<file path="config.mk">
export PLATFORM = ihp-sg13g2
export DESIGN_NAME = spike_event_encoder
export DESIGN_NICKNAME = d
export VERILOG_FILES = /design/src/rtl/spike_event_encoder.sv
export SDC_FILE = /design/constraint.sdc
export NUM_CORES = 1
export LEC_CHECK = 0
export ABC_CLOCK_PERIOD_IN_PS = 1600
export BUFFER_PORTS_ARGS = -buffer_cell sg13g2_buf_2
export CORE_MARGIN = 20
export CORE_UTILIZATION = 58
export DETAILED_ROUTE_END_ITERATION = 10
export PLACE_DENSITY = 0.81
export SLEW_MARGIN = 10
export SYNTH_ARGS = -nofsm -noshare
export SYNTH_HDL_FRONTEND = slang
export SYNTH_SLANG_ARGS = --single-unit
</file>
<file path="constraint.sdc">
create_clock -name clk -period 1.6 [get_ports clk]
set_input_delay 0.08 -clock clk [delete_from_list [all_inputs] [get_ports clk]]
set_output_delay 0.08 -clock clk [all_outputs]
set_load 0.01 [all_outputs]
</file>
<file path="src/rtl/spike_event_encoder.sv">
// Buffers tile spike words in a FIFO and serializes each into single-neuron address events.
// Optional `SPIKE_COUNT_EN adds a free-running handshake counter on out_spikeCount.
module spike_event_encoder #(
  parameter int size_tile        = 4,
  parameter int size_matrix      = 16,
  parameter int size_addr_matrix = $clog2(size_matrix),
  parameter int fifo_depth       = 4
`ifdef SPIKE_COUNT_EN
  , parameter int size_count     = 16
`endif
) (
  input  logic                                        clk,
  input  logic                                        reset,
  input  logic                                        clear,
  input  logic                                        in_spikeValid,
  input  logic [size_tile-1:0]                        in_spike,
  input  logic [size_addr_matrix-1:0]                 in_spikeAddress,
  input  logic                                        out_ready,
  output logic                                        out_valid,
  output logic [size_addr_matrix+$clog2(size_tile)-1:0] out_neuronAddr,
  output logic                                        busy,
  output logic                                        overflow
`ifdef SPIKE_COUNT_EN
  , output logic [size_count-1:0]                     out_spikeCount
`endif
);

  localparam int idx_w = $clog2(size_tile);
  localparam int ptr_w = $clog2(fifo_depth);
  localparam int cnt_w = ptr_w + 1;
  localparam logic [size_tile-1:0] one_tile = 1;

  typedef enum logic {IDLE, EMIT} state_t;

  state_t                      state_q, next_state;
  logic [size_tile-1:0]        mem_vec  [fifo_depth];
  logic [size_addr_matrix-1:0] mem_addr [fifo_depth];
  logic [ptr_w-1:0]            wr_q, rd_q;
  logic [cnt_w-1:0]            cnt_q;
  logic [size_tile-1:0]        mask_q, mask_rest;
  logic [size_addr_matrix-1:0] addr_q;
  logic [idx_w-1:0]            bit_idx;
  logic                        fifo_empty, fifo_full;
  logic                        push_req, push, pop, load, shift;

  assign fifo_empty = (cnt_q == '0);
  assign fifo_full  = (cnt_q == cnt_w'(fifo_depth));
  assign push_req   = in_spikeValid & (|in_spike) & ~clear;
  assign push       = push_req & (~fifo_full | pop);
  assign mask_rest  = mask_q & (mask_q - one_tile);

  assign out_valid      = (state_q == EMIT);
  assign out_neuronAddr = out_valid ? {addr_q, bit_idx} : '0;
  assign busy           = ~fifo_empty | (state_q == EMIT);

  // Priority pick of the lowest pending neuron in the held word
  always_comb begin
    bit_idx = '0;
    for (int i = size_tile - 1; i >= 0; i--) begin
      if (mask_q[i]) bit_idx = idx_w'(i);
    end
  end

  always_ff @(posedge clk or negedge reset) begin
    if (!reset) state_q <= IDLE;
    else        state_q <= next_state;
  end

  // A finished word is replaced by the FIFO head on the same edge, so there is no bubble
  always_comb begin
    next_state = state_q;
    pop        = 1'b0;
    load       = 1'b0;
    shift      = 1'b0;
    case (state_q)
      IDLE: begin
        if (!fifo_empty) begin
          pop        = 1'b1;
          load       = 1'b1;
          next_state = EMIT;
        end
      end
      EMIT: begin
        if (out_ready) begin
          if (mask_rest == '0) begin
            if (!fifo_empty) begin
              pop  = 1'b1;
              load = 1'b1;
            end else begin
              next_state = IDLE;
            end
          end else begin
            shift = 1'b1;
          end
        end
      end
      default: next_state = IDLE;
    endcase
    if (clear) begin
      next_state = IDLE;
      pop        = 1'b0;
      load       = 1'b0;
      shift      = 1'b0;
    end
  end

  always_ff @(posedge clk or negedge reset) begin
    if (!reset) begin
      mask_q <= '0;
      addr_q <= '0;
    end else if (load) begin
      mask_q <= mem_vec[rd_q];
      addr_q <= mem_addr[rd_q];
    end else if (shift) begin
      mask_q <= mask_rest;
    end
  end

  always_ff @(posedge clk) begin
    if (push) begin
      mem_vec[wr_q]  <= in_spike;
      mem_addr[wr_q] <= in_spikeAddress;
    end
  end

  // The matrix cannot be stalled, so a word arriving at a full FIFO is lost and flagged
  always_ff @(posedge clk or negedge reset) begin
    if (!reset) begin
      wr_q     <= '0;
      rd_q     <= '0;
      cnt_q    <= '0;
      overflow <= 1'b0;
    end else if (clear) begin
      wr_q     <= '0;
      rd_q     <= '0;
      cnt_q    <= '0;
      overflow <= 1'b0;
    end else begin
      if (push) wr_q <= wr_q + ptr_w'(1);
      if (pop)  rd_q <= rd_q + ptr_w'(1);
      case ({push, pop})
        2'b10:   cnt_q <= cnt_q + cnt_w'(1);
        2'b01:   cnt_q <= cnt_q - cnt_w'(1);
        default: cnt_q <= cnt_q;
      endcase
      if (push_req && fifo_full && !pop) overflow <= 1'b1;
    end
  end

`ifdef SPIKE_COUNT_EN
  always_ff @(posedge clk or negedge reset) begin
    if (!reset)                     out_spikeCount <= '0;
    else if (out_valid && out_ready) out_spikeCount <= out_spikeCount + size_count'(1);
  end
`endif

endmodule
</file>
Yosys cells after proc, flatten, opt, wreduce, memory -nomap -nowiden
Memory sizes are Yosys's and may differ from the RTL's. A register that Yosys moved wholly into a read port is not among the register bits.
Cells that the tools add are included.
{ "op_classes": {"shifts": 0, "n_div": 0, "n_mux": 30, "reduce_logical": 12, "order_cmp": 0, "n_bitwise": 10, "eq_ne": 3, "n_addsub": 5, "n_mul": 0} }
{ "op_table": {"columns": ["cell", "count"], "rows": [
  ["2-bit 2-to-1 mux", 8],
  ["1-bit 2-to-1 mux", 15],
  ["4-bit 2-to-1 mux", 2],
  ["2-bit nonzero test", 4],
  ["6-bit 2-to-1 mux", 1],
  ["3-bit one-hot mux with 2 select lines", 1],
  ["2-bit by 1-bit adder with 2-bit output, second input constant", 2],
  ["4-bit bitwise AND", 1],
  ["4-bit logical NOT", 1],
  ["1-bit inverter", 4],
  ["1-bit one-hot mux with 2 select lines", 2],
  ["4-bit OR reduction", 1],
  ["4-bit by 1-bit subtractor with 4-bit output, second input constant", 1],
  ["3-bit by 1-bit adder with 3-bit output, second input constant", 1],
  ["1-bit bitwise AND", 3],
  ["3-bit == test, second input constant", 1],
  ["3-bit logical NOT", 1],
  ["3-bit 2-to-1 mux", 1],
  ["3-bit nonzero test", 1],
  ["3-bit by 1-bit subtractor with 3-bit output, second input constant", 1],
  ["2-bit by 1-bit == test with 1-bit output, second input constant", 1],
  ["2-bit == test, second input constant", 1],
  ["1-bit logical AND", 2],
  ["1-bit logical NOT", 2],
  ["1-bit bitwise OR", 2]
]} }
{ "totals": {"ff_bits": 13, "latch_bits": 0, "word_cells": 68, "n_memories": 2, "ram_bits": 32, "romBits": 0, "out_inout_bits": 9} }
{ "memory_table": {"columns": ["memory", "depth", "word_bits", "rd", "rd_clocked_by_memory_dff", "write_ports", "line", "rtl"], "rows": [
  ["mem_addr", 4, 4, 1, 1, 1, "37", "logic [size_addr_matrix-1:0] mem_addr [fifo_depth];"],
  ["mem_vec", 4, 4, 1, 0, 1, "36", "logic [size_tile-1:0] mem_vec [fifo_depth];"]
]} }

Depth between registers and ports, before layout
Gate-level depths: netlist of the first run.
{ "logic_depth": {"depth_word": 12, "ltp_mapped": 6} }

Worst setup path before layout of the first run
No wires, ideal clock.
{ "synth_timing": {"kind": "reg2reg", "startpoint": "reg mask_q[2]", "endpoint": "mem mem_addr[0][0] (netlist bit)", "required_ns": 1.478, "n_path_buf": 1, "path_stages_with_launch": 7, "arrival_time_ns": 1.091, "path_slack_ns": 0.388, "cell_sequence": "dfrbpq_1 nor2_2 a221oi_1 o21ai_1 and4_1 buf_4 mux2_1"} }
{ "synth_via": {"elab_chain_len": 11} }
{ "synth_rtl": {"columns": ["element", "line", "rtl"], "rows": [
  ["from (decl)", "40", "logic [size_tile-1:0] mask_q, mask_rest;"],
  ["from (signal assigned)", "112", "mask_q <= mem_vec[rd_q];"],
  ["from (signal assigned)", "115", "mask_q <= mask_rest;"],
  ["4-bit by 1-bit subtractor with 4-bit output", "50", "assign mask_rest = mask_q & (mask_q - one_tile);"],
  ["4-bit bitwise AND *", "50", null],
  ["4-bit logical NOT *", "85", "if (mask_rest == '0) begin"],
  ["1-bit 2-to-1 mux *", "85", null],
  ["1-bit 2-to-1 mux *", "84", "if (out_ready) begin"],
  ["1-bit one-hot mux with 2 select lines *", "75", "case (state_q)"],
  ["1-bit 2-to-1 mux *", "99", "if (clear) begin"],
  ["1-bit bitwise OR *", "49", "assign push = push_req & (~fifo_full | pop);"],
  ["1-bit bitwise AND *", "49", null],
  ["1-bit 2-to-1 mux *", "120", "if (push) begin"],
  ["1-bit 2-to-1 mux (implied by the code) *", "122", "mem_addr[wr_q] <= in_spikeAddress;"],
  ["to (decl)", "37", null]
]} }
Every way passes the cells marked *; elsewhere a longest branch is shown, timed or not.

Worst setup path in the final report of the first run
{ "layout_timing": {"startpoint": "reg mask_q[2]", "endpoint": "mem mem_addr[2][3] (netlist bit)"} }
The elaborated chain is that of the path after synthesis.

==> impl_metrics.toml, run 1 <==
[timing]
clock.fmax_ghz = 0.7098
fin_tns_setup_ns = 0
rsz0062_at_grt = "no"
slew_headroom = 0.8806
holdWs_ns = 0.06350
worst_slew_pin_slew_ns = 0.2993
drv_fanout = 0
timing.final.crit_share = 0.8806
fin_crit_ns = 1.409
finClkSkew_ns = 0.007200
maxSlewViolCount = 0
hold_viol_final = 0
finalSetupViolCount = 0

[placed_design]
dp_hpwl_um = 4884
gp_congestion = 0.4777
io_buffers = 21

[global_routing]
grt_pass1_vias = 1685
grt_pass1_wl_um = 10500
grt_max_degree = 9
overflow = 0
grt_usage = 0.06021
antenna_found_initial = 0

[cts]
clock_path_buffers = 2
clkTransAtPathRegs_ns = 0.05
worstSkewPairLatency_ns = 0.23
cts_resized = 0
numClockSinks = 49
cts_made_buffers = 9
root_buffer = "buf_4"
cts_htree_levels = 3
cts_tree = "done"

[setup_path]
r2r_cells = 6
crit_family = "simple AND/OR/NAND/NOR gates"
slowest_delay_ns = 0.36
path_buf_inv = 1
critPathKind = "reg -> reg"
cp-end-kind = "register"
cp_num_cells = 6
critPathLaunchType = "register"
slowest_stage = "and4_1"
crit_chain = "nor3_1, a221oi_1, o21ai_1, buf_1, and4_1, mux2_1"
worstPathRequired_ns = 1.71
cp_max_fo = 8
worstPathArrival_ns = 1.52

[floorplan]
core_area_sq_mm = 0.007105
initial_core_util = 0.6027
fp-row-count = 22
well_tap_count = 0
die_area_sq_mm = 0.01586
io_pins = 22
fp.dieW_um = 125.9
die-height_um = 125.9

[logic_synthesis]
synth_seq_cells = 49
synth_flop_cell = "dfrbpq_1"
synth_xor_area_frac = 0.003390
synthesis.area_sq_mm = 0.004282
synthMuxAreaShare = 0.2322
synth_compound_area_frac = 0.05424
syn_area_per_cell_sq_um = 22.42
synth_top_area_share = 0.5606
yosys-top-cells-area = "dfrbpq_1, mux2_1, mux4_1"
synth_comb_area_leader = "multiplexers"
synth_cell_types = 28
yosysTopAreaCell = "dfrbpq_1"
synth_cells = 191
seq_area_frac_synth = 0.5606
synthSimpleGateAreaFrac = 0.1106
ys_warn_count = 1

[cells_and_area]
multi_input_area_sq_mm = 0.001715
drive_gt1_frac = 0.1222
antennaDiodeCount = 0
fill_cells = 309
seq_area_sq_mm = 0.002400
nets = 278
syn_to_final_growth_pct = 15.34

[outcome]
status = "finished clean"

[power]
ir_worst_vdd_mv = 5.996
p_leak_nw = 165.2
power.density_mw_per_mm2 = 703.5

[drt]
drc = 0
wl_per_cell_um = 23.84
metal2Wirelength_um = 3292
metal3WireLength_um = 2935
route.metal4.wl_um = 210
first_pass_iters = 4
top_layer_used = "Metal4"
first_iter_violations = 55
totalWireLength_um = 6438
ant_nets = 0
vias = 1625
viasPerCell = 6.019

[flow_run]
drv_cap = 0

[worst_hold_path]
holdPathStages = 2
hold_class = "in -> reg"
-- cell usage after synthesis, types with 3 or more instances --
cell      number
a21oi_1        9
a221oi_1       3
and2_1         4
buf_1          6
buf_4          4
dfrbpq_1      49
inv_1          9
mux2_1        38
mux4_1         8
nand2_1       15
nand2b_1       3
nand3_1        4
nand4_1        4
nor2_1         4
nor2b_1        3
nor3_1         3
nor4_1         3
o21ai_1        9
-- cell type report --
cell class | instances | area share
clock buffers | 9 | 0.02645
clock inverters | 7 | 0.007715
inverters | 9 | 0.009919
multi-input cells | 121 | 0.3472
flip-flops and latches | 49 | 0.4860
tie cells | 32 | 0.04702
repair buffers | 43 | 0.07568
-- kinds of logic after synthesis --
kind of cell | Yosys count
flip-flops | 49
AO/OA/AOI/OAI | 23
other | 1
buffers and inverters | 20
AND/OR/NAND/NOR | 51
multiplexers | 46
XOR/XNOR | 1
-- power breakdown --
| part | internal (mW) | switching, mW | total (mW) |
|---|---|---|---|
| Combinational | 0.438 | 0.295 | 0.733 |
| Sequential | 2.11 | 0.147 | 2.26 |
| Clock | 0.220 | 0.260 | 0.481 |
| Total | 2.77 | 0.702 | 3.47 |
-- stage by stage --
step	worst slack, ns	util	std cells	total power, mW	cell area (sq um)
finish	0.1911	0.6951	270	3.474	4939
global route	0.07771	0.6951	270	3.632	4939
CTS	0.04605	0.6908	268	3.495	4908
detailed placement	0.06131	0.6670	252	3.018	4739
global placement	0.07971	0.6670	252	2.995	4739
floorplan	0.3877	-	222	2.787	4507
-- flip-flops by register name, summed over array words and instances (netlist names) --
register,count
wr_q,2
rd_q,2
addr_q,4
out_valid,1
cnt_q,3
overflow,1
mem_addr,16
mask_q,4
mem_vec,16
-- routing by layer --
layer,track usage,vias to the layer above
Metal4,0,0
Metal2,0.1530,727
Metal5,0,-
Metal1,-,863
Metal3,0.09509,35
-- cell usage in the layout, fill, tap and decap left out, drive strengths merged --
cell,n
and3,2
or4,1
nand2b,3
and2,4
a21o,2
a21oi,9
dfrbpq,49
nor2,5
buf,51
nand3,4
nand4,4
inv,16
nand2,15
nor4,3
nand3b,1
mux4,8
a221oi,3
and4,2
or3,1
o21ai,9
mux2,38
dlygate4sd3,1
nor3,3
nor2b,3
tiehi,32
xnor2,1
-- final timing paths --
check                                 startpoint                       end  slack (ns)
hold / removal                in_spikeAddress[0]  mem_addr[1][0]$_DFFE_PP_        0.06
hold reg to reg             overflow$_DFFE_PN0P_      overflow$_DFFE_PN0P_        0.30
setup reg to reg           mask_q[2]$_DFFE_PN0P_  mem_addr[2][3]$_DFFE_PP_        0.19
min in group asynchronous                  reset       out_valid$_DFF_PN0_        0.39
setup / recovery           mask_q[2]$_DFFE_PN0P_  mem_addr[2][3]$_DFFE_PP_        0.19
max in group asynchronous                  reset       wr_q[0]$_DFFE_PN0P_        0.92
-- timing repair --
action,in CTS,in global routing
endpoints found under the hold margin,0,1
setup endpoints to repair,0,8
hold buffers,0,1
setup buffers,0,1
Note: power is estimated with default switching activity, not from simulation.
==> run 2, diff against run 1 <==
==> constraint.sdc (replaced) <==
create_clock -name clk -period 1.6 [get_ports clk]
set_input_delay 0.48 -clock clk [delete_from_list [all_inputs] [get_ports clk]]
set_output_delay 0.48 -clock clk [all_outputs]
set_load 0.01 [all_outputs]
==> run 2 against run 1 <==
Against the previous run:
- clock skew is 0.0018 ns lower
- via count down 3.0%
- clock power hardly changed
- setup slack better by 0.040 ns
- sequential power barely moved
- hold slack better by 0.23 ns
- flip-flop and latch count is the same
- sequential share of layout area is 0.16 points lower
- core utilization is 0.23 points higher
- global-route usage fell by 0.13 points
- design area grew 0.33%
==> impl_metrics.toml, run 2 (synthesized netlist as in run 1, its figures left out) <==
[timing]
maxSlewViolCount = 0
fin_tns_setup_ns = 0
slew_headroom = 0.9047
timing.final.crit_share = 0.8554
hold_viol_final = 0
finalSetupViolCount = 0
fin_crit_ns = 1.369
finClkSkew_ns = 0.005367
rsz0062_at_grt = "no"
clock.fmax_ghz = 0.7306
drv_fanout = 0
worst_slew_pin_slew_ns = 0.2388
holdWs_ns = 0.2935

[cells_and_area]
final_cell_mix = "dfrbpq_1, mux2_1, tiehi"
finalInstanceArea_sq_mm = 0.004955
multi_input_area_sq_mm = 0.001715
mostFrequentLayoutCell = "dfrbpq_1"
fill_cells = 306
nets = 275
antennaDiodeCount = 0
drive_gt1_frac = 0.1423
reg_top3 = "mem_addr: 16 flops, mem_vec: 16 flops"
seq_area_sq_mm = 0.002400
syn_to_final_growth_pct = 15.72
post-route-util = 0.6974

[setup_path]
cp_max_fo = 7
critPathKind = "reg -> out"
critPathLaunchType = "register"
worstPathRequired_ns = 1.12
worstPathArrival_ns = 0.89
cp-end-kind = "primary output"

[global_routing]
grt_usage = 0.05892
grt_pass1_wl_um = 10300
grt_max_degree = 9
antenna_found_initial = 0
grt_pass1_vias = 1703
overflow = 0

[drt]
metal3WireLength_um = 2895
ant_nets = 0
vias = 1576
first_iter_violations = 87
metal2Wirelength_um = 3296
wl_per_cell_um = 23.79
first_pass_iters = 4
drc = 0
route.metal4.wl_um = 160
viasPerCell = 5.903
totalWireLength_um = 6352

[floorplan]
initial_core_util = 0.6027
core_area_sq_mm = 0.007105
die-height_um = 125.9
die_area_sq_mm = 0.01586
io_pins = 22
fp.dieW_um = 125.9
fp-row-count = 22
well_tap_count = 0

[flow_run]
drv_cap = 0

[cts]
cts_htree_levels = 3
root_buffer = "buf_4"
cts_tree = "done"
worstSkewPairLatency_ns = 0.23
post-cts-setup-buffers = 0
cts_made_buffers = 9
cts_resized = 0
cts_hold_buf = 0
clock_path_buffers = 2
numClockSinks = 49
clkTransAtPathRegs_ns = 0.05

[power]
power.total_mw = 3.447
power.density_mw_per_mm2 = 695.7
p_leak_nw = 167.2
ir_worst_vdd_mv = 2.688

[worst_hold_path]
hold_class = "reg -> reg"

[placed_design]
placed_area_sq_mm = 0.004786
gp_congestion = 0.4800
io_buffers = 21
dp_hpwl_um = 4846

[outcome]
status = "finished clean"
[run 2: metrics by stage]
stage / worst slack, ns / cells
detailed placement: 0.09548 / 251
global route: 0.1450 / 267
finish: 0.2313 / 267
global placement: 0.1157 / 251
floorplan: 0.2613 / 222
CTS: 0.2139 / 267
[run 2: worst paths after layout]
path,cells after the start,from,slack [ns],to
worst min-delay path,2,overflow$_DFFE_PN0P_,0.29,overflow$_DFFE_PN0P_
worst max register to register,7,mask_q[1]$_DFFE_PN0P_,0.25,mem_vec[0][0]$_DFFE_PP_
max in group asynchronous,2,reset,0.88,wr_q[0]$_DFFE_PN0P_
min in group asynchronous,1,reset,0.42,out_valid$_DFF_PN0_
worst min register to register,2,overflow$_DFFE_PN0P_,0.29,overflow$_DFFE_PN0P_
worst max-delay path,3,out_valid$_DFF_PN0_,0.23,out_neuronAddr[5]
[run 2: layout make-up]
class                           count  share of cell area
Multi-Input combinational cell    121              0.3460
Tie cell                           32             0.04687
Sequential cell                    49              0.4844
Clock buffer                        9             0.02636
Inverter                            9            0.009886
Clock inverter                      7            0.007689
Timing Repair Buffer               40             0.07873
[run 2: per-layer routing]
layer   vias up  GRT usage  part of all wire
Metal3       34    0.09329              0.46
Metal1      860          -                 -
Metal5        -          0                 0
Metal2      682     0.1494              0.52
Metal4        0          0             0.025
[run 2: worst max-delay path, cell delays in order, from the launching register on]
cell,delay [ns]
dfrbpq_1,0.26
buf_1,0.19
and2_1,0.13
buf_2,0.08
[run 2: power by group]
part / internal, mW / switching [mW]
clock: 0.220 / 0.263
sequential: 2.11 / 0.156
combinational: 0.424 / 0.270
total: 2.76 / 0.689
==> run 3, diff against run 2 <==
--- a/config.mk
+++ b/config.mk
@@ -5,12 +5,13 @@
 export SDC_FILE = /design/constraint.sdc
 export NUM_CORES = 1
 export LEC_CHECK = 0
+export ABC_AREA = 1
 export ABC_CLOCK_PERIOD_IN_PS = 1600
 export BUFFER_PORTS_ARGS = -buffer_cell sg13g2_buf_2
 export CORE_MARGIN = 20
-export CORE_UTILIZATION = 58
+export CORE_UTILIZATION = 59
 export DETAILED_ROUTE_END_ITERATION = 10
-export PLACE_DENSITY = 0.81
+export PLACE_DENSITY = 0.82
 export SLEW_MARGIN = 10
 export SYNTH_ARGS = -nofsm -noshare
 export SYNTH_HDL_FRONTEND = slang
==> run 3 against run 2 <==
Against the previous run:
- die area grew 1.4%
- routed wire length grew 17%
- count of clock-buffer cells in the layout did not move
- clock skew hardly changed
- combinational power is 50% higher
- synthesized area is 3.8% higher
- hold slack improved by 0.0022 ns
- sequential power increased by 12%
- clock power grew 3%
- synthesized cell count increased by 50%
- cell count up 39%
- flip-flop and latch count unchanged
==> impl_metrics.toml, run 3 <==
[outcome]
status = "finished clean"

[placed_design]
dp_hpwl_um = 5869
dpl_worst_slack_ns = 0.01031
io_buffers = 21
gp_congestion = 0.4683
dp_cells = 355
placed_area_sq_mm = 0.004904

[worst_hold_path]
hold_class = "reg -> reg"
hp-start = "mem_addr[1][1]$_DFFE_PP_"
min_to = "mem_addr[1][1]$_DFFE_PP_"
holdPathStages = 2

[timing]
fin_crit_ns = 1.479
rsz0062_at_grt = "no"
holdWs_ns = 0.2957
clock.fmax_ghz = 0.6761
slew_headroom = 0.9284
hold_viol_final = 0
finClkSkew_ns = 0.005631
worst_slew_pin_slew_ns = 0.1796
setup_ws_ns = 0.1210
finalSetupViolCount = 0
maxSlewViolCount = 0
drv_fanout = 0
fin_tns_setup_ns = 0
timing.final.crit_share = 0.9244

[drt]
metal2Wirelength_um = 3993
route.metal4.wl_um = 306
vias = 2053
totalWireLength_um = 7430
metal3WireLength_um = 3130
wl_per_cell_um = 19.97
ant_nets = 0
first_iter_violations = 102
drc = 0
viasPerCell = 5.519
first_pass_iters = 4

[setup_path]
r2r_setup_slack_ns = 0.12
worstPathArrival_ns = 1.57
slowest_stage = "dfrbpq_1"
path_common_cell = "nand3_1"
worstPathRequired_ns = 1.69
crit_chain = "nor2_2, nor2_1, nor2b_2, nand3_1, nand2_1, nand2_2, nand3_1, nand2_2, nor2_2, nand3_1, buf_1, o21ai_1"
critPathLaunchType = "register"
critPathKind = "reg -> reg"
path_buf_inv = 1
cp-end-kind = "register"
slowest_delay_ns = 0.21
r2r_cells = 12
cp_max_fo = 5
crit_family = "simple AND/OR/NAND/NOR gates"
r2r_end = "mem_vec[0][3]$_DFFE_PP_"
r2r-start = "mask_q[1]$_DFFE_PN0P_"

[cells_and_area]
final_cell_mix = "nand2_1, o21ai_1, dfrbpq_1"
syn_to_final_growth_pct = 14.37
mostFrequentLayoutCell = "nand2_1"
nets = 380
finalInstanceArea_sq_mm = 0.005084
drive_gt1_frac = 0.1102
antennaDiodeCount = 0
fill_cells = 356
fin_cells = 372
post-route-util = 0.7076
reg_top3 = "mem_addr: 16 flops, mem_vec: 16 flops"

[logic_synthesis]
synth_comb_area_leader = "simple AND/OR/NAND/NOR gates"
synth_seq_cells = 49
yosys-top-cells-area = "dfrbpq_1, o21ai_1, nand2_1"
synthesis.area_sq_mm = 0.004445
synth_xor_area_frac = 0.006531
synth_top_area_share = 0.5400
seq_area_frac_synth = 0.5400
syn_area_per_cell_sq_um = 15.54
synth_commonest_cells = "nand2_1, o21ai_1, dfrbpq_1"
synth_cells = 286
yosysTopAreaCell = "dfrbpq_1"
ys_warn_count = 1
synth_flop_cell = "dfrbpq_1"
yosysMostFrequentCell = "nand2_1"
synth_compound_area_frac = 0.1657
synthMuxAreaShare = 0.02041
synthSimpleGateAreaFrac = 0.1788
synth_cell_types = 25

[global_routing]
overflow = 0
grt_pass1_wl_um = 12100
grt_max_degree = 9
grt_usage = 0.06697
antenna_found_initial = 0
grt_pass1_vias = 2024

[floorplan]
fp.dieW_um = 126.8
fp-row-count = 22
well_tap_count = 0
core_area_sq_mm = 0.007185
die_area_sq_mm = 0.01608
io_pins = 22
initial_core_util = 0.6187
die-height_um = 126.8

[power]
power.total_mw = 4.082
power.density_mw_per_mm2 = 803.0
p_leak_nw = 154.1
ir_worst_vdd_mv = 10.45

[cts]
cts_made_buffers = 9
numClockSinks = 49
root_buffer = "buf_4"
clock_path_buffers = 2
clkTransAtPathRegs_ns = 0.05
cts_hold_buf = 0
worstSkewPairLatency_ns = 0.23
cts_htree_levels = 3
cts_tree = "done"

[flow_run]
drv_cap = 0
run 3: cell count changes in the layout (fill, tap and decap cells not counted), sizes merged, moves of 3 or more:
cell   previous run  this run
a21oi             9        22
and2              4         1
buf              49        61
inv              16        43
mux2             38         5
mux4              8         0
nand2            15        64
nand3             4        17
nor2              5        12
nor4              3         0
o21ai             9        55
run 3: worst max path at each step:
stage	startpoint	end	slack, ns	cells after the start
3_5_place_dp	out_ready	mem_vec[0][3]$_DFFE_PP_	0.01	10
5_1_grt	mask_q[1]$_DFFE_PN0P_	mem_addr[0][3]$_DFFE_PP_	0.008	12
6_report	mask_q[1]$_DFFE_PN0P_	mem_vec[0][3]$_DFFE_PP_	0.12	12
4_1_cts	mask_q[1]$_DFFE_PN0P_	mem_vec[0][3]$_DFFE_PP_	0.12	12
3_3_place_gp	out_ready	mem_addr[3][2]$_DFFE_PP_	0.07	10
2_1_floorplan	in_spike[3]	cnt_q[1]$_DFFE_PN0P_	0.23	8
run 3: repair_timing:
item,4_1_cts,5_1_grt
resized for setup,0,2
setup endpoints to repair,0,7
setup buffers,0,1
run 3: per-layer routing:
metal | global-route usage | share of wire | vias to the layer above
Metal1 | - | - | 1110
Metal3 | 0.1022 | 0.42 | 60
Metal2 | 0.1750 | 0.54 | 883
Metal5 | 0 | 0 | -
Metal4 | 0 | 0.041 | 0
run 3: worst register-to-register path, stage by stage, from the launching register on:
cell and delay (ns):
dfrbpq_1 0.21, nor2_2 0.07, nor2_1 0.07, nor2b_2 0.07, nand3_1 0.10, nand2_1 0.07
nand2_2 0.05, nand3_1 0.06, nand2_2 0.07, nor2_2 0.10, nand3_1 0.18, buf_1 0.16
o21ai_1 0.12
run 3: where the power goes:
| part | internal (mW) | total (mW) | switching, mW |
|---|---|---|---|
| registers | 2.34 | 2.54 | 0.208 |
| clock network | 0.221 | 0.496 | 0.275 |
| logic | 0.427 | 1.04 | 0.616 |
run 3: final cells by class:
cell class,instances,area (sq um),share of cell area
Clock buffer,9,130.6,0.02570
Clock inverter,7,38.10,0.007495
Inverter,36,197.8,0.03890
Multi-Input combinational cell,187,1651,0.3248
Sequential cell,49,2400,0.4722
Tie cell,32,232.2,0.04568
Timing Repair Buffer,52,433.6,0.08530
run 3: kinds of logic (layout without fill, tap and decap cells):
logic type,after synthesis,count (layout)
buffers and inverters,49,104
XOR/XNOR,2,2
other,1,32
AND/OR/NAND/NOR,100,100
AO/OA/AOI/OAI,80,80
flip-flops,49,49
multiplexers,5,5
